This design was run with modified .lib files in place of the original ASAP7 PDK's. Gate delays, capacitances and power were changed (see the excerpt below), so these are not the results of the original ASAP7. The PDK's .lef, .gds and wire RC files are unchanged.

===== config.mk =====
export PLATFORM = asap7
export DESIGN_NAME = fetch_unit
export DESIGN_NICKNAME = d
export VERILOG_FILES = /design/src/rtl/fetch_unit.sv
export SDC_FILE = /design/constraint.sdc
export NUM_CORES = 1
export LEC_CHECK = 0
export ABC_AREA = 0
export BUFFER_PORTS_ARGS = -buffer_cell BUFx2_ASAP7_75t_R
export CAP_MARGIN = 20
export CORE_AREA = 2 2 15.5 14.3
export CORNER = TC
export DETAILED_ROUTE_END_ITERATION = 8
export DIE_AREA = 0 0 17.5 16.3
export MAX_ROUTING_LAYER = M5
export PLACE_DENSITY = 0.81
export SLEW_MARGIN = 5
export SYNTH_ARGS = -nofsm -noshare
export SYNTH_HDL_FRONTEND = slang
export SYNTH_SLANG_ARGS = --single-unit
export TC_NLDM_LIB_FILES = /design/modified/asap7sc7p5t_AO_RVT_TT_nldm_211120.lib /design/modified/asap7sc7p5t_INVBUF_RVT_TT_nldm_220122.lib /design/modified/asap7sc7p5t_OA_RVT_TT_nldm_211120.lib /design/modified/asap7sc7p5t_SIMPLE_RVT_TT_nldm_211120.lib /design/modified/asap7sc7p5t_SEQ_RVT_TT_nldm_220123.lib

===== constraint.sdc =====
# times in ps, capacitances in fF
create_clock -name clk_i -period 290 [get_ports clk_i]
set_input_delay 58 -clock clk_i [delete_from_list [all_inputs] [get_ports clk_i]]
set_output_delay 58 -clock clk_i [all_outputs]
set_load 1 [all_outputs]

===== src/rtl/fetch_unit.sv =====
// Instruction fetch stage: issues word fetches, buffers one instruction for decode, handles redirects.
// Optional FETCH_ILLEGAL_HALT_EN: halt fetching and raise sticky illegal_o on an unsupported opcode.
module fetch_unit #(
  parameter logic [31:0] RESET_PC = 32'h0000_0000
) (
  input  logic        clk_i,
  input  logic        rst_n_i,
  output logic        imem_req_o,
  output logic [31:0] imem_addr_o,
  input  logic        imem_ack_i,
  input  logic [31:0] imem_data_i,
  input  logic        redirect_i,
  input  logic [31:0] redirect_pc_i,
  input  logic        ready_i,
  output logic        valid_o,
  output logic [31:0] instr_o,
  output logic [5:0]  opcode_o,
  output logic [31:0] pc4_o,
  output logic        illegal_o
);

  localparam int unsigned PC_W  = 32;
  localparam int unsigned OP_W  = 6;
  localparam int unsigned OP_LO = 26;

  typedef enum logic [1:0] {
    BOOT = 2'd0,
    RUN  = 2'd1,
    HALT = 2'd2
  } state_t;

  state_t          state;
  state_t          state_next;
  logic [PC_W-1:0] pc;
  logic [PC_W-1:0] pc_plus4;
  logic            fire;
  logic            xfer;
  logic            halt_req;

  assign pc_plus4    = pc + PC_W'(4);
  assign imem_addr_o = pc;
  assign opcode_o    = instr_o[PC_W-1:OP_LO];

  // Request only when the buffer has (or is freeing) room; a redirect cancels the cycle's fetch.
  assign imem_req_o = (state == RUN) & (~valid_o | ready_i) & ~redirect_i;
  assign fire       = imem_req_o & imem_ack_i;
  assign xfer       = valid_o & ready_i;

`ifdef FETCH_ILLEGAL_HALT_EN
  function automatic logic op_supported(input logic [OP_W-1:0] op);
    case (op)
      6'b000000, 6'b100011, 6'b101011, 6'b000100: op_supported = 1'b1;
      default:                                    op_supported = 1'b0;
    endcase
  endfunction

  logic illegal;

  assign halt_req  = fire & ~op_supported(imem_data_i[PC_W-1:OP_LO]);
  assign illegal_o = illegal;

  always_ff @(posedge clk_i or negedge rst_n_i) begin
    if (!rst_n_i) begin
      illegal <= 1'b0;
    end else if (redirect_i) begin
      illegal <= 1'b0;
    end else if (halt_req) begin
      illegal <= 1'b1;
    end
  end
`else
  assign halt_req  = 1'b0;
  assign illegal_o = 1'b0;
`endif

  always_ff @(posedge clk_i or negedge rst_n_i) begin
    if (!rst_n_i) begin
      state <= BOOT;
    end else begin
      state <= state_next;
    end
  end

  always_comb begin
    state_next = state;
    case (state)
      BOOT:    state_next = RUN;
      RUN:     if (halt_req) state_next = HALT;
      HALT:    state_next = HALT;
      default: state_next = BOOT;
    endcase
    if (redirect_i) state_next = RUN;
  end

  // Single-entry buffer: redirect flushes, fetch refills (even while draining), transfer empties.
  always_ff @(posedge clk_i or negedge rst_n_i) begin
    if (!rst_n_i) begin
      pc      <= {RESET_PC[PC_W-1:2], 2'b00};
      valid_o <= 1'b0;
      instr_o <= '0;
      pc4_o   <= '0;
    end else if (redirect_i) begin
      pc      <= {redirect_pc_i[PC_W-1:2], 2'b00};
      valid_o <= 1'b0;
    end else if (fire) begin
      instr_o <= imem_data_i;
      pc4_o   <= pc_plus4;
      pc      <= pc_plus4;
      valid_o <= 1'b1;
    end else if (xfer) begin
      valid_o <= 1'b0;
    end
  end

endmodule


===== asap7_excerpts/config.mk =====
# From asap7/config.mk (excerpt)
# The design's config.mk overrides what is set with ?=.
export DONT_USE_CELLS          = *x1p*_ASAP7* *xp*_ASAP7*
export DONT_USE_CELLS          += SDF* ICG*
export MIN_ROUTING_LAYER       ?= M2
export MIN_CLK_ROUTING_LAYER   ?= M4
export MAX_ROUTING_LAYER       ?= M7

===== asap7_excerpts/tech.lef =====
# From asap7/lef/asap7_tech_1x_201209.lef (excerpt)
LAYER M2
  TYPE ROUTING ;
  DIRECTION HORIZONTAL ;
  WIDTH 0.018 ;
  PITCH 0.045 0.036 ;
END M2
LAYER M3
  TYPE ROUTING ;
  DIRECTION VERTICAL ;
  PITCH 0.036 ;
  WIDTH 0.018 ;
END M3
LAYER M4
  TYPE ROUTING ;
  DIRECTION HORIZONTAL ;
  PITCH 0.048 ;
  WIDTH 0.024 ;
END M4
LAYER M5
  TYPE ROUTING ;
  DIRECTION VERTICAL ;
  PITCH 0.048 ;
  WIDTH 0.024 ;
END M5
LAYER M6
  TYPE ROUTING ;
  DIRECTION HORIZONTAL ;
  PITCH 0.064 ;
  WIDTH 0.032 ;
END M6
LAYER M7
  TYPE ROUTING ;
  DIRECTION VERTICAL ;
  PITCH 0.064 ;
  WIDTH 0.032 ;
  TYPE ROUTING ;
  DIRECTION VERTICAL ;
END M7
# From asap7/lef/asap7sc7p5t_28_R_1x_220121a.lef (excerpt)
SITE asap7sc7p5t
  CLASS CORE ;
  SIZE 0.054 BY 0.270 ;
END asap7sc7p5t

===== asap7_excerpts/setRC.tcl =====
# From asap7/setRC.tcl (excerpt)
# Resistance in kohm and capacitance in fF, per um of wire. Final timing uses extracted values instead.
set_layer_rc -layer M2 -resistance 4.62311E-02 -capacitance 1.84542E-01
set_layer_rc -layer M3 -resistance 3.63251E-02 -capacitance 1.53955E-01
set_layer_rc -layer M4 -resistance 2.03083E-02 -capacitance 1.89434E-01
set_layer_rc -layer M5 -resistance 1.93005E-02 -capacitance 1.71593E-01
set_layer_rc -layer M6 -resistance 1.18619E-02 -capacitance 1.76146E-01
set_layer_rc -layer M7 -resistance 1.25311E-02 -capacitance 1.47030E-01
set_wire_rc -signal -resistance 3.23151E-02 -capacitance 1.73323E-01
set_wire_rc -clock -resistance 5.13971E-02 -capacitance 1.44549E-01

===== asap7_excerpts/modified/cells.lib =====
/* Modified .lib (not the original ASAP7 values) */
/* Excerpt of the modified library that the flow read. It holds, for a selection of cell families,
   the type with the most total area after synthesis of the first run. It also covers part of the
   worst setup path after layout of the first run. Some of that path's arcs have their delay table,
   with only the index points near the path's slews and loads. Of an arc's conditions, only those
   that set its delay on the path are kept. Further tables are examples, with their first few index
   points only. Units and nominal conditions, the same in each file, are given once. Other cells,
   attributes and tables are omitted. */
/* /design/modified/asap7sc7p5t_AO_RVT_TT_nldm_211120.lib (modified) */
library (asap7sc7p5t_AO_RVT_TT_nldm_211120) {
  delay_model : table_lookup;
  capacitive_load_unit (1,ff);
  leakage_power_unit : "1pW";
  time_unit : "1ps";
  voltage_unit : "1V";
  input_threshold_pct_fall : 50;
  input_threshold_pct_rise : 50;
  nom_voltage : 0.7;
  output_threshold_pct_fall : 50;
  output_threshold_pct_rise : 50;
  slew_lower_threshold_pct_fall : 10;
  slew_lower_threshold_pct_rise : 10;
  slew_upper_threshold_pct_fall : 90;
  slew_upper_threshold_pct_rise : 90;
  lu_table_template (delay_template_7x7_x1) {
    variable_1 : input_net_transition;
    variable_2 : total_output_net_capacitance;
  }
  power_lut_template (power_template_7x7_x1) {
    variable_1 : input_transition_time;
    variable_2 : total_output_net_capacitance;
  }
  cell (AO21x1_ASAP7_75t_R) {
    area : 0.08748;
    leakage_power () {
      value : 54.5999;
    }
    pin (Y) {
      direction : output;
      function : "(A1 * A2) + (B)";
      max_capacitance : 46.08;
      internal_power () {
        related_pin : "B";
        when : "(!A1 * !A2)";
        rise_power (power_template_7x7_x1) {
          index_1 ("5, 10, 20");
          index_2 ("0.72, 1.44");
          values ( \
            "0.159694, 0.166099", \
            "0.153121, 0.159164", \
            "0.146681, 0.151774" \
          );
        }
      }
    }
    pin (A1) {
      direction : input;
      capacitance : 0.472621;
    }
    pin (A2) {
      direction : input;
      capacitance : 0.484517;
    }
    pin (B) {
      direction : input;
      capacitance : 0.485126;
    }
  }
  cell (AO221x1_ASAP7_75t_R) {
    area : 0.1458;
    pin (Y) {
      direction : output;
      function : "(A1 * A2) + (B1 * B2) + (C)";
      max_capacitance : 46.08;
      timing () {
        related_pin : "C";
        timing_sense : positive_unate;
        timing_type : combinational;
        when : "(A1 * !A2 * B1 * !B2)";
        cell_fall (delay_template_7x7_x1) {
          index_1 ("5, 10, 20");
          index_2 ("0.72, 1.44");
          values ( \
            "19.9483, 22.3847", \
            "20.7906, 23.2378", \
            "22.4615, 24.9199" \
          );
        }
      }
    }
    pin (A1) {
      direction : input;
      capacitance : 0.401123;
    }
    pin (A2) {
      direction : input;
      capacitance : 0.371965;
    }
    pin (B1) {
      direction : input;
      capacitance : 0.440161;
    }
    pin (B2) {
      direction : input;
      capacitance : 0.412211;
    }
    pin (C) {
      direction : input;
      capacitance : 0.409409;
    }
  }
}
/* /design/modified/asap7sc7p5t_INVBUF_RVT_TT_nldm_220122.lib (modified) */
library (asap7sc7p5t_INVBUF_RVT_TT_nldm_211120) {
  lu_table_template (delay_template_7x7_x1) {
    variable_1 : input_net_transition;
    variable_2 : total_output_net_capacitance;
  }
  power_lut_template (power_template_7x7_x1) {
    variable_1 : input_transition_time;
    variable_2 : total_output_net_capacitance;
  }
  cell (BUFx2_ASAP7_75t_R) {
    area : 0.0729;
    leakage_power () {
      value : 62.756;
    }
    pin (Y) {
      direction : output;
      function : "A";
      max_capacitance : 92.16;
      timing () {
        related_pin : "A";
        timing_sense : positive_unate;
        timing_type : combinational;
        cell_rise (delay_template_7x7_x1) {
          index_1 ("5, 10, 20");
          index_2 ("1.44, 2.88");
          values ( \
            "13.7113, 16.3958", \
            "15.1506, 17.7786", \
            "17.7662, 20.412" \
          );
        }
      }
    }
    pin (A) {
      direction : input;
      capacitance : 0.400709;
    }
  }
  cell (INVx1_ASAP7_75t_R) {
    area : 0.04374;
    leakage_power () {
      value : 26.6026;
    }
    pin (Y) {
      direction : output;
      function : "!A";
      max_capacitance : 46.08;
      timing () {
        related_pin : "A";
        timing_sense : negative_unate;
        timing_type : combinational;
        cell_rise (delay_template_7x7_x1) {
          index_1 ("5, 10, 20");
          index_2 ("0.72, 1.44, 2.88");
          values ( \
            "4.42058, 6.2984, 9.96832", \
            "5.56759, 7.43418, 11.0803", \
            "7.41965, 9.7719, 13.5453" \
          );
        }
      }
      internal_power () {
        related_pin : "A";
        rise_power (power_template_7x7_x1) {
          index_1 ("5, 10, 20");
          index_2 ("0.72, 1.44");
          values ( \
            "0.15197, 0.155946", \
            "0.145296, 0.149047", \
            "0.142956, 0.145327" \
          );
        }
      }
    }
    pin (A) {
      direction : input;
      capacitance : 0.551736;
    }
  }
}
/* /design/modified/asap7sc7p5t_OA_RVT_TT_nldm_211120.lib (modified) */
library (asap7sc7p5t_OA_RVT_TT_nldm_211120) {
  lu_table_template (delay_template_7x7_x1) {
    variable_1 : input_net_transition;
    variable_2 : total_output_net_capacitance;
  }
  cell (OA211x2_ASAP7_75t_R) {
    area : 0.11664;
    leakage_power () {
      value : 90.3142;
    }
    pin (Y) {
      direction : output;
      function : "(A1 * B * C) + (A2 * B * C)";
      max_capacitance : 92.16;
      timing () {
        related_pin : "B";
        timing_sense : positive_unate;
        timing_type : combinational;
        when : "(A1 * A2 * C)";
        cell_fall (delay_template_7x7_x1) {
          index_1 ("5, 10, 20");
          index_2 ("1.44, 2.88, 5.76");
          values ( \
            "28.4229, 31.6703, 36.877", \
            "29.8367, 33.1113, 38.2873", \
            "32.51, 35.7688, 40.9799" \
          );
        }
      }
    }
    pin (A1) {
      direction : input;
      capacitance : 0.468568;
    }
    pin (A2) {
      direction : input;
      capacitance : 0.496232;
    }
    pin (B) {
      direction : input;
      capacitance : 0.37806;
    }
    pin (C) {
      direction : input;
      capacitance : 0.388276;
    }
  }
}
/* /design/modified/asap7sc7p5t_SIMPLE_RVT_TT_nldm_211120.lib (modified) */
library (asap7sc7p5t_SIMPLE_RVT_TT_nldm_211120) {
  lu_table_template (delay_template_7x7_x1) {
    variable_1 : input_net_transition;
    variable_2 : total_output_net_capacitance;
  }
  cell (AND2x2_ASAP7_75t_R) {
    area : 0.08748;
    leakage_power () {
      value : 143.795;
    }
    pin (Y) {
      direction : output;
      function : "(A * B)";
      max_capacitance : 92.16;
      timing () {
        related_pin : "A";
        timing_sense : positive_unate;
        timing_type : combinational;
        cell_rise (delay_template_7x7_x1) {
          index_1 ("5, 10");
          index_2 ("1.44, 2.88, 5.76");
          values ( \
            "11.5767, 13.7115, 17.4204", \
            "12.2984, 14.4267, 18.1499" \
          );
        }
      }
    }
    pin (A) {
      direction : input;
      capacitance : 0.343161;
    }
    pin (B) {
      direction : input;
      capacitance : 0.373689;
    }
  }
  cell (NAND2x1_ASAP7_75t_R) {
    area : 0.08748;
    leakage_power () {
      value : 57.4784;
    }
    pin (Y) {
      direction : output;
      function : "(!A) + (!B)";
      max_capacitance : 46.08;
      timing () {
        related_pin : "A";
        timing_sense : negative_unate;
        timing_type : combinational;
        cell_rise (delay_template_7x7_x1) {
          index_1 ("5, 10, 20");
          index_2 ("0.72, 1.44, 2.88");
          values ( \
            "7.36774, 9.47232, 13.5772", \
            "8.58567, 10.7593, 14.8505", \
            "11.183, 13.3157, 17.4576" \
          );
        }
      }
    }
    pin (A) {
      direction : input;
      capacitance : 0.910968;
    }
    pin (B) {
      direction : input;
      capacitance : 0.911105;
    }
  }
  cell (NOR2x1_ASAP7_75t_R) {
    area : 0.08748;
    leakage_power () {
      value : 54.9821;
    }
    pin (Y) {
      direction : output;
      function : "(!A * !B)";
      max_capacitance : 46.08;
      timing () {
        related_pin : "A";
        timing_sense : negative_unate;
        timing_type : combinational;
        cell_rise (delay_template_7x7_x1) {
          index_1 ("5, 10");
          index_2 ("0.72, 1.44");
          values ( \
            "6.83716, 8.90402", \
            "7.94484, 10.028" \
          );
        }
      }
    }
    pin (A) {
      direction : input;
      capacitance : 0.921251;
    }
    pin (B) {
      direction : input;
      capacitance : 0.935806;
    }
  }
  cell (OR4x1_ASAP7_75t_R) {
    area : 0.10206;
    leakage_power () {
      value : 41.7486;
    }
    pin (Y) {
      direction : output;
      function : "(A) + (B) + (C) + (D)";
      max_capacitance : 46.08;
      timing () {
        related_pin : "C";
        timing_sense : positive_unate;
        timing_type : combinational;
        cell_fall (delay_template_7x7_x1) {
          index_1 ("10, 20, 40");
          index_2 ("5.76, 11.52, 23.04");
          values ( \
            "47.5748, 63.5298, 94.0839", \
            "49.2186, 65.1792, 95.7355", \
            "52.3066, 68.2952, 98.8192" \
          );
        }
      }
      timing () {
        related_pin : "D";
        timing_sense : positive_unate;
        timing_type : combinational;
        cell_fall (delay_template_7x7_x1) {
          index_1 ("40, 80, 160");
          index_2 ("0.72, 1.44");
          values ( \
            "34.7986, 38.093", \
            "38.7651, 42.1625", \
            "44.3833, 47.9812" \
          );
        }
      }
    }
    pin (A) {
      direction : input;
      capacitance : 0.500787;
    }
    pin (B) {
      direction : input;
      capacitance : 0.463558;
    }
    pin (C) {
      direction : input;
      capacitance : 0.460133;
    }
    pin (D) {
      direction : input;
      capacitance : 0.476475;
    }
  }
  cell (TIEHIx1_ASAP7_75t_R) {
    area : 0.04374;
    leakage_power () {
      value : 0.534868;
    }
    pin (H) {
      direction : output;
      function : "1";
    }
  }
  cell (XNOR2x2_ASAP7_75t_R) {
    area : 0.16038;
    leakage_power () {
      value : 115.903;
    }
    pin (Y) {
      direction : output;
      function : "(A * B) + (!A * !B)";
      max_capacitance : 92.16;
      timing () {
        related_pin : "A";
        timing_sense : positive_unate;
        timing_type : combinational;
        when : "B";
        cell_rise (delay_template_7x7_x1) {
          index_1 ("5, 10");
          index_2 ("1.44, 2.88");
          values ( \
            "13.6299, 15.9301", \
            "14.3485, 16.6485" \
          );
        }
      }
    }
    pin (A) {
      direction : input;
      capacitance : 0.894843;
    }
    pin (B) {
      direction : input;
      capacitance : 0.86512;
    }
  }
}
/* /design/modified/asap7sc7p5t_SEQ_RVT_TT_nldm_220123.lib (modified) */
library (asap7sc7p5t_SEQ_RVT_TT_nldm_220123) {
  lu_table_template (delay_template_7x7) {
    variable_1 : input_net_transition;
    variable_2 : total_output_net_capacitance;
  }
  power_lut_template (passive_power_template_7x1) {
    variable_1 : input_transition_time;
  }
  cell (DFFASRHQNx1_ASAP7_75t_R) {
    area : 0.37908;
    leakage_power () {
      value : 259.7;
    }
    pin (QN) {
      direction : output;
      function : "IQN";
      max_capacitance : 46.08;
      timing () {
        related_pin : "CLK";
        timing_sense : non_unate;
        timing_type : rising_edge;
        cell_fall (delay_template_7x7) {
          index_1 ("10, 20");
          index_2 ("2.88, 5.76");
          values ( \
            "46.8829, 56.0147", \
            "49.1682, 58.3016" \
          );
        }
      }
    }
    pin (CLK) {
      direction : input;
      capacitance : 0.361061;
      internal_power () {
        when : "(!D * !RESETN * !SETN * !QN)";
        rise_power (passive_power_template_7x1) {
          index_1 ("5, 10");
          values ( \
            "0.413872, 0.409367" \
          );
        }
      }
    }
    pin (D) {
      direction : input;
      capacitance : 0.43811;
    }
    pin (RESETN) {
      direction : input;
      capacitance : 0.577036;
    }
    pin (SETN) {
      direction : input;
      capacitance : 0.841971;
    }
    ff (IQN,IQNN) {
      clear : "!SETN";
      clocked_on : "CLK";
      next_state : "!D";
      preset : "!RESETN";
    }
  }
}

(results with the modified .lib)
# [Yosys cells after proc, flatten, opt, wreduce, memory -nomap -nowiden]
# Index checks and enable logic that the tools add are counted.
[word_totals] reg_bits=99 in_bits=69 out_inout_bits=105 word_cells=27
[classes] addsub=1 eq_ne=3 n_mux=7 n_bitwise=7 reduce_logical=4
[ops] op="$mux 32" n=2
[ops] op="$add 32x3->32 const B" n=1
[ops] op="$pmux 2 s3" n=1
[ops] op="$and 1x1->1" n=4
[ops] op="$mux 1" n=3
[ops] op="$reduce_bool 3->1" n=1
[ops] op="$eq 2x1->1 const B" n=1
[ops] op="$eq 2x2->1 const B" n=1
[ops] op="$logic_not 2->1" n=1
[ops] op="$mux 2" n=1
[ops] op="$ne 2x2->1 const B" n=1
[ops] op="$not 1->1" n=2
[ops] op="$reduce_and 2->1" n=1
[ops] op="$reduce_bool 2->1" n=1
[ops] op="$or 1x1->1" n=1

# [Logic depth before layout (Yosys ltp)]
# Gate-level depths: netlist of the first run.
[logic_depth] word_depth=7 mapped_depth=9

# [Least setup slack after synthesis of the first run]
# Ideal clock, no wire load.
[synth_timing] path_kind="register -> register" startpoint="register pc[19], in the netlist imem_addr_o[19]" endpoint="register pc[29], in the netlist imem_addr_o[29]" setup_ps=4.8 arrival_ps=235.2 required_time_ps=285.2 path_slack_ps=50.0 path_stages_with_launch=8 n_path_buf=2 period_less_slack_ps=240.0 cell_sequence="DFFASRHQNx1 > BUFx6f > OR5x1 > OR4x1 > OR4x1 > OA211x2 > AO221x1 > BUFx6f"
[synth_between] elab_chain_cells=3
[synth_rtl] item="from (decl)" line_no="34" rtl="logic [PC_W-1:0] pc;"
[synth_rtl] item="from (signal assigned)" line_no="98" rtl="pc <= {RESET_PC[PC_W-1:2], 2'b00};"
[synth_rtl] item="from (signal assigned)" line_no="103" rtl="pc <= {redirect_pc_i[PC_W-1:2], 2'b00};"
[synth_rtl] item="from (signal assigned)" line_no="108" rtl="pc <= pc_plus4;"
[synth_rtl] item="$add 32x3->32" line_no="40" rtl="assign pc_plus4 = pc + PC_W'(4);"
[synth_rtl] item="$mux 32" line_no="105" rtl="end else if (fire) begin"
[synth_rtl] item="$mux 32" line_no="102" rtl="end else if (redirect_i) begin"
# No other way between the ends. The select of a mux whose other input is x is not followed.
# A chain may end at the register's enable or synchronous reset.

# [Final worst setup path of the first run]
[layout_timing] startpoint="register pc[3], in the netlist imem_addr_o[3]" endpoint="register pc[29], in the netlist imem_addr_o[29]"
# Same word-level chain as after synthesis.

# [Cells and area after synthesis of the first run, for the excerpt's cell types]
[synth_cells_by_type] lib_cell="DFFASRHQNx1" n=95 area_um2=36.013
[synth_cells_by_type] lib_cell="AO21x1" n=81 area_um2=7.086
[synth_cells_by_type] lib_cell="INVx1" n=105 area_um2=4.593
[synth_cells_by_type] lib_cell="BUFx2" n=52 area_um2=3.791
[synth_cells_by_type] lib_cell="AND2x2" n=35 area_um2=3.062
[synth_cells_by_type] lib_cell="AO221x1" n=15 area_um2=2.187
[synth_cells_by_type] lib_cell="NOR2x1" n=21 area_um2=1.837
[synth_cells_by_type] lib_cell="OR4x1" n=18 area_um2=1.837
[synth_cells_by_type] lib_cell="OA211x2" n=10 area_um2=1.166
[synth_cells_by_type] lib_cell="NAND2x1" n=11 area_um2=0.962
[synth_cells_by_type] lib_cell="XNOR2x2" n=2 area_um2=0.321
[synth_cells_by_type] lib_cell="TIEHIx1" n=1 area_um2=0.044
[synth_cells_by_type] lib_cell="types not in the excerpt (20)" n=80 area_um2=8.908
[synth_cells_by_type] lib_cell="all cells" n=526 area_um2=71.806

# [Cell delays on the worst setup path of the routed design of the first run]
# Extracted parasitics: loads include the wires, and delays are computed at the effective capacitance, not at the whole load.
[layout_path_start] path_kind="register -> register" launch_clk_at_ps=49.0
[layout_arcs] lib_cell="DFFASRHQNx1" pins="CLK -> QN" edge_in_out="rise -> fall" input_wire_delay_ps=0.0 input_transition_ps=19.6 load_fF=4.80 cell_delay_ps=54.7 t_out_ps=103.7
[layout_arcs] lib_cell="OR5x1" pins="B -> Y" edge_in_out="fall -> fall" input_wire_delay_ps=0.4 input_transition_ps=36.8 load_fF=1.24 cell_delay_ps=40.8 t_out_ps=144.9
[layout_arcs] lib_cell="OR4x1" pins="C -> Y" edge_in_out="fall -> fall" input_wire_delay_ps=0.1 input_transition_ps=16.3 load_fF=8.83 cell_delay_ps=56.4 t_out_ps=201.4
[layout_arcs] lib_cell="OR4x1" pins="D -> Y" edge_in_out="fall -> fall" input_wire_delay_ps=0.9 input_transition_ps=58.3 load_fF=1.28 cell_delay_ps=39.2 t_out_ps=241.5
[layout_arcs] lib_cell="OA211x2" pins="B -> Y" edge_in_out="fall -> fall" input_wire_delay_ps=0.1 input_transition_ps=15.0 load_fF=1.17 cell_delay_ps=30.6 t_out_ps=272.2
[layout_arcs] lib_cell="AO221x1" pins="C -> Y" edge_in_out="fall -> fall" input_wire_delay_ps=0.1 input_transition_ps=12.7 load_fF=0.48 cell_delay_ps=20.4 t_out_ps=292.7
[layout_capture] arrival_ps=292.7 required_time_ps=336.5 path_slack_ps=43.8

(results with the modified .lib)
==> key figures, run 1 <==
Status
  • Status: complete, no violations

GRT
  • Remaining Overflow, GRT: 0
  • First-pass GRT wire length: 2740 µm
  • Global-route usage over all layers: 9.89%
  • Vias in the first global route: 4981
  • Largest net degree at the start of global routing: 93

STA
  • RSZ-0062 raised after global routing: no
  • Least-Margin Pin Slew: 127 ps
  • Final Max Slew Viols: 0
  • Final setup viols: 0
  • Worst setup margin: 43.8 ps
  • Final setup TNS: 0 ps
  • Min Tclk post-route: 246 ps
  • Period utilization: 84.9%
  • Worst clock skew: 3.66 ps
  • Worst rel slew slack: 60.4%
  • Max Fclk: 4060 MHz
  • Final hold vios: 0

Worst setup path
  • Critical Path AT: 293 ps
  • CP most frequent cell: OR4x1
  • R2R setup slack: 44 ps
  • Crit-path cells: OR5x1, OR4x1, OR4x1, OA211x2, AO221x1
  • FF-to-FF path depth: 5
  • CP max-delay cell: OR4x1
  • Worst path required time: 336 ps
  • CP max stage delay: 56 ps
  • Startpoint class of the critical path: flip-flop
  • Crit path capture type: flip-flop
  • Worst r2r dst: imem_addr_o[29]
  • R2R Path Start: imem_addr_o[3]
  • CP max FO: 12
  • CP Class: flip-flop to flip-flop

Detailed routing
  • Wire length per cell: 2.17 µm
  • M2 wire length: 662 µm
  • Iteration-0 DRC Markers: 133
  • Via-to-Cell Ratio: 6.61
  • M4 wire length: 322 µm
  • Drt total wl: 1830 µm
  • DR WL M3: 753 µm
  • Detailed Routing Iterations Pass 1: 4
  • Post-route ant nets: 0
  • Drc violations: 0
  • Vias: 5570

Pwr
  • Leakage Power: 35.9 nW
  • Maximum VDD drop: 3.11 mV
  • Pwr dens: 13500 mW/mm²
  • Total chip power: 1.20 mW

Clock network
  • Post_cts resized: 0
  • # H-tree levels: 3
  • Root Driver: BUFx4
  • Setup bufs post-CTS: 0
  • Maximum root-to-sink buffer count: 2
  • CTS Hold Bufs: 0
  • Clock transition at path regs: 20 ps
  • CTS tree: built
  • Clk sinks: 95
  • Cts bufs inserted: 9
  • Worst-Skew Late Latency: 49 ps

Yosys
  • Syn Area/Cell: 0.137 µm²
  • Post-Synthesis Cell Area: 71.8 µm²
  • XOR/XNOR share of the synthesized area: 0.690%
  • Adder-Cell Fraction of Synth Area: 0%
  • Distinct cells, synth: 32
  • Compound-Gate Fraction of Synth Area: 20.2%
  • Syn Inst Count: 526
  • Simple-Gate Fraction of Synth Area: 16.5%
  • Synth Warn #: 1
  • Flops & latches, synth: 95
  • Largest family of logic cells by synthesized area: compound AO/OA/AOI/OAI gates
  • Register area share after synthesis: 50.2%

Layout
  • Post-layout util: 55.5%
  • Synth-to-Final Area Change: 23.4%
  • N_diodes: 0
  • Nets: 821
  • Share of cells above drive strength 1: 33.4%
  • Fin cells: 843

Floorplan
  • Die width: 17.5 µm
  • Rows: 44
  • Initial Util: 45.0%
  • Die height: 16.3 µm
  • CORE AREA: 160 µm²
  • IO Count: 174
  • Die footprint: 285 µm²

Placement
  • HPWL Detailed: 1390 µm
  • GP Congestion: 0.614
  • Place WS: 46.1 ps
  • IO Port Bufs: 166
  • Inst Count DP: 829

Hold path
  • Min-delay src: redirect_pc_i[25]
  • Hold Crit Depth: 3
  • Worst Hold Class: input pin to flip-flop
  • Hold endpoint: imem_addr_o[25]

Run
  • Max_cap viols: 0
## layout make-up
class                   count  area, µm²
clock buffers              10       1.04
clock inverters             4      0.277
fillers                   862       71.1
inverters                 105       4.59
multi-input cells         268       26.9
flip-flops and latches     95       36.0
well taps                  88       2.57
tie cells                 100       4.37
repair buffers            173       12.9
## sequential cells by signal, summed over array words and instances (netlist names)
| register | flops |
|---|---|
| imem_addr_o | 30 |
| instr_o | 32 |
| valid_o | 1 |
| pc4_o | 30 |
| state | 2 |
## worst max-delay path by stage
stage,start,to,slack [ps]
after global routing,imem_addr_o[3],imem_addr_o[29],39
after detailed placement,imem_addr_o[3],imem_addr_o[29],46
final,imem_addr_o[3],imem_addr_o[29],44
after CTS,imem_addr_o[3],imem_addr_o[29],46
after global placement,imem_addr_o[3],imem_addr_o[29],48
after floorplan,imem_addr_o[19],imem_addr_o[29],50
## cells by family after synthesis
logic type | Yosys count
other cells | 2
flops | 95
xor+xnor | 3
buf+inv | 161
simple gates | 127
compound gates | 138
## synth_stat cells
master | instances | area, µm²
INVx1 | 105 | 4.59
DFFASRHQNx1 | 95 | 36.0
AO21x1 | 81 | 7.09
BUFx2 | 52 | 3.79
AND2x2 | 35 | 3.06
NOR2x1 | 21 | 1.84
OR4x1 | 18 | 1.84
AO221x1 | 15 | 2.19
OR3x1 | 12 | 1.05
AO32x1 | 11 | 1.28
NAND2x1 | 11 | 0.962
OA211x2 | 10 | 1.17
OR2x2 | 10 | 0.875
AND3x1 | 8 | 0.700
OAI21x1 | 6 | 0.700
OA21x2 | 5 | 0.510
OR5x1 | 5 | 0.583
NOR3x1 | 4 | 0.642
AOI211x1 | 3 | 0.525
AOI22x1 | 3 | 0.437
AO22x1 | 2 | 0.262
BUFx3 | 2 | 0.175
BUFx6f | 2 | 0.292
XNOR2x2 | 2 | 0.321
AND4x1 | 1 | 0.102
AO222x2 | 1 | 0.175
OAI22x1 | 1 | 0.146
OR2x4 | 1 | 0.117
OR4x2 | 1 | 0.117
TIEHIx1 | 1 | 0.0437
TIELOx1 | 1 | 0.0437
XNOR2x1 | 1 | 0.175
## worst max-delay path: cells and delay by family (launching register included)
kind,cells,cell delay [ps]
compound gates,2,51
flops,1,55
simple gates,3,136
## cell usage in the layout (no fill, tap or decap), drive strengths merged, types with 4 or more instances in the layout
| cell | count |
|---|---|
| NOR2 | 21 |
| AND3 | 8 |
| AO21 | 81 |
| BUF | 183 |
| NAND2 | 11 |
| TIEHI | 95 |
| AND2 | 35 |
| AO32 | 11 |
| OR4 | 19 |
| OAI21 | 6 |
| DFFASRHQN | 95 |
| TIELO | 5 |
| OR3 | 12 |
| OR2 | 11 |
| OR5 | 5 |
| NOR3 | 4 |
| OA211 | 10 |
| AO221 | 15 |
| INV | 109 |
| OA21 | 5 |
## per-stage QoR
step / area, µm² / hold WS (ps)
after floorplan: 76.1 / 36.7
after global placement: 87.3 / 37.8
after detailed placement: 87.3 / 38.1
after CTS: 88.6 / 19.3
after global routing: 88.6 / 18.8
final: 88.6 / 21.4
## power breakdown
part	switching (mW)	total [mW]	leakage [nW]	internal, mW
Combinational	0.122	0.348	20.5	0.226
Sequential	0.0358	0.634	14.6	0.598
Clock	0.105	0.218	0.703	0.113
Total	0.263	1.20	35.9	0.936
## layer usage
metal / GRT usage (%) / share of wire, % / vias up
M1: - / - / 2058
M2: 17.7 / 36 / 2981
M3: 12.7 / 41 / 449
M4: 4.95 / 18 / 82
M5: 2.46 / 5.0 / 0
M6: - / 0 / 0
M7: - / 0 / -
No activity file was read; power rests on OpenSTA's default activity.
==> run 2: changes to the inputs <==
==> constraint.sdc (replaced) <==
# times in ps, capacitances in fF
create_clock -name clk_i -period 240 [get_ports clk_i]
set_input_delay 48 -clock clk_i [delete_from_list [all_inputs] [get_ports clk_i]]
set_output_delay 48 -clock clk_i [all_outputs]
set_load 1 [all_outputs]
(results with the modified .lib)
==> key figures, run 2 (synthesis gave the netlist of run 1 again) <==
Floorplan
  • IO Count: 174 (unchanged)
  • CORE AREA: 160 µm² (unchanged)
  • Die footprint: 285 µm² (unchanged)
  • Initial Util: 45.0% (unchanged)
  • Rows: 44 (unchanged)
  • Die width: 17.5 µm (unchanged)
  • Die height: 16.3 µm (unchanged)

Worst setup path
  • Buf+Inv Stages, Crit Path: 0 (unchanged)
  • Startpoint class of the critical path: flip-flop
  • CP Class: flip-flop to flip-flop
  • R2R setup slack: 10 ps (-33 ps)
  • Worst r2r dst: imem_addr_o[23]
  • Critical Path AT: 275 ps (-17 ps)
  • FF-to-FF path depth: 5 (unchanged)
  • Worst path required time: 286 ps (-51 ps)
  • CP max-delay cell: OR5x1
  • CP most frequent cell: OR4x1
  • CP max stage delay: 51 ps (-5 ps)
  • Crit path capture type: flip-flop
  • R2R Path Start: imem_addr_o[12]
  • CP max FO: 5 (-7)
  • Crit-path cells: OR4x1, OR5x1, OR4x1, OA211x2, AO221x1
  • Delay-heaviest family, CP: simple AND/OR/NAND/NOR gates

Clock network
  • Cts bufs inserted: 9 (unchanged)
  • # H-tree levels: 3 (unchanged)
  • CTS Hold Bufs: 0 (unchanged)
  • Post_cts resized: 0 (unchanged)
  • Maximum root-to-sink buffer count: 2 (unchanged)
  • Clock transition at path regs: 19 ps (about the same)
  • Worst-Skew Late Latency: 49 ps (about the same)
  • Root Driver: BUFx4
  • Clk sinks: 95 (unchanged)
  • Setup bufs post-CTS: 0 (unchanged)
  • CTS tree: built

GRT
  • Remaining Overflow, GRT: 0 (unchanged)
  • Largest net degree at the start of global routing: 55 (-41%)
  • Global-route usage over all layers: 10.0% (+0.14 points)
  • First-pass GRT wire length: 2790 µm (+1.8%)
  • Vias in the first global route: 5125 (+2.9%)

STA
  • Worst clock skew: 3.88 ps (+0.220 ps)
  • Max Fclk: 4360 MHz (+7.3%)
  • Worst rel slew slack: 70.0% (+9.6 points)
  • Final hold vios: 0 (unchanged)
  • Least-Margin Pin Slew: 96.1 ps (-30.6 ps)
  • Worst setup margin: 10.5 ps (-33.3 ps)
  • Final setup TNS: 0 ps (unchanged)
  • Final setup viols: 0 (unchanged)
  • Period utilization: 95.6% (+11 points)
  • RSZ-0062 raised after global routing: no
  • Final Max Slew Viols: 0 (unchanged)
  • Min Tclk post-route: 230 ps (-16.7 ps)

Layout
  • Largest register FFs: 32 (unchanged)
  • Commonest non-fill, non-tap cell in the layout: BUFx2
  • Most frequent cells in the layout: BUFx2 (166), INVx1 (105), DFFASRHQNx1 (95), TIEHIx1 (95), AO21x1 (81)
  • N_diodes: 0 (unchanged)
  • Share of cells above drive strength 1: 35.6% (+2.2 points)
  • Largest reg by FF count: instr_o
  • Synth-to-Final Area Change: 27.5%
  • Nets: 846 (+3.0%)
  • Fill count: 867 (+0.58%)

Pwr
  • Maximum VDD drop: 6.30 mV (+100%)
  • Pwr dens: 17200 mW/mm² (+27%)
  • Leakage Power: 38.0 nW (+5.9%)
  • Total chip power: 1.58 mW (+32%)

Detailed routing
  • Vias: 5705 (+2.4%)
  • Post-route ant nets: 0 (unchanged)
  • Wire length per cell: 2.12 µm (-2.4%)
  • Iteration-0 DRC Markers: 172 (+29%)
  • Detailed Routing Iterations Pass 1: 4 (unchanged)
  • Via-to-Cell Ratio: 6.57 (-0.64%)
  • Drc violations: 0 (unchanged)
  • Drt total wl: 1840 µm (+0.66%)

Placement
  • Place WS: 10.4 ps (-35.8 ps)
  • GP Congestion: 0.639 (+4.0%)
  • IO Port Bufs: 166 (unchanged)
  • HPWL Detailed: 1450 µm (+4.2%)

Hold path
  • Min-delay src: redirect_pc_i[25]
  • Worst Hold Class: input pin to flip-flop
  • Hold Crit Depth: 3 (unchanged)
  • Hold endpoint: imem_addr_o[25]

Run
  • Max_cap viols: 0 (unchanged)

Status
  • Status: complete, no violations
==> run 2: power breakdown <==
part	switching [mW]	total, mW	internal (mW)
Clock	0.134	0.365	0.231
Combinational	0.162	0.460	0.298
Sequential	0.0317	0.753	0.722
==> run 2: worst reg2reg max path: stages (launching register included) <==
cell and delay (ps):
DFFASRHQNx1 49, OR4x1 39, OR5x1 52, OR4x1 36, OA211x2 30, AO221x1 20
==> run 2: worst max path at each step <==
stage / from / endpoint / slack (ps) / cells past startpoint
after detailed placement: imem_addr_o[12] / pc4_o[21] / 10 / 5
after global routing: imem_addr_o[12] / imem_addr_o[20] / 8 / 5
after floorplan: imem_addr_o[6] / imem_addr_o[29] / 2 / 7
after CTS: imem_addr_o[12] / imem_addr_o[20] / 13 / 5
after global placement: imem_addr_o[12] / pc4_o[21] / 12 / 5
final: imem_addr_o[12] / imem_addr_o[23] / 10 / 5
==> run 2: stage by stage <==
stage / area, µm² / hold WS, ps / utilization [%] / std cells
floorplan: 76.1 / 33.6 / - / 624
global placement: 89.7 / 37.7 / 56.1 / 854
detailed placement: 89.7 / 38.0 / 56.1 / 854
CTS: 91.6 / 10.1 / 57.3 / 869
global route: 91.6 / 8.85 / 57.3 / 869
finish: 91.6 / 10.5 / 57.3 / 869
==> run 2: area by class of cell <==
type / count / area [µm²] / share of cell area [%]
timing repair buffer: 198 / 15.3 / 16.7
clock inverter: 2 / 0.204 / 0.223
clock buffer: 13 / 1.71 / 1.86
tap: 88 / 2.57 / 2.80
multi-input combinational: 268 / 26.9 / 29.3
sequential: 95 / 36.0 / 39.3
inverter: 105 / 4.59 / 5.02
tie: 100 / 4.37 / 4.78
==> run 2: layer usage <==
metal  up-vias  wire length [µm]  GRT usage (%)
M6           0                 0              -
M5           0                99           2.79
M2        3063               673           17.8
M4          86               325           4.88
M1        2108                 -              -
M3         448               744           12.9
M7           -                 0              -
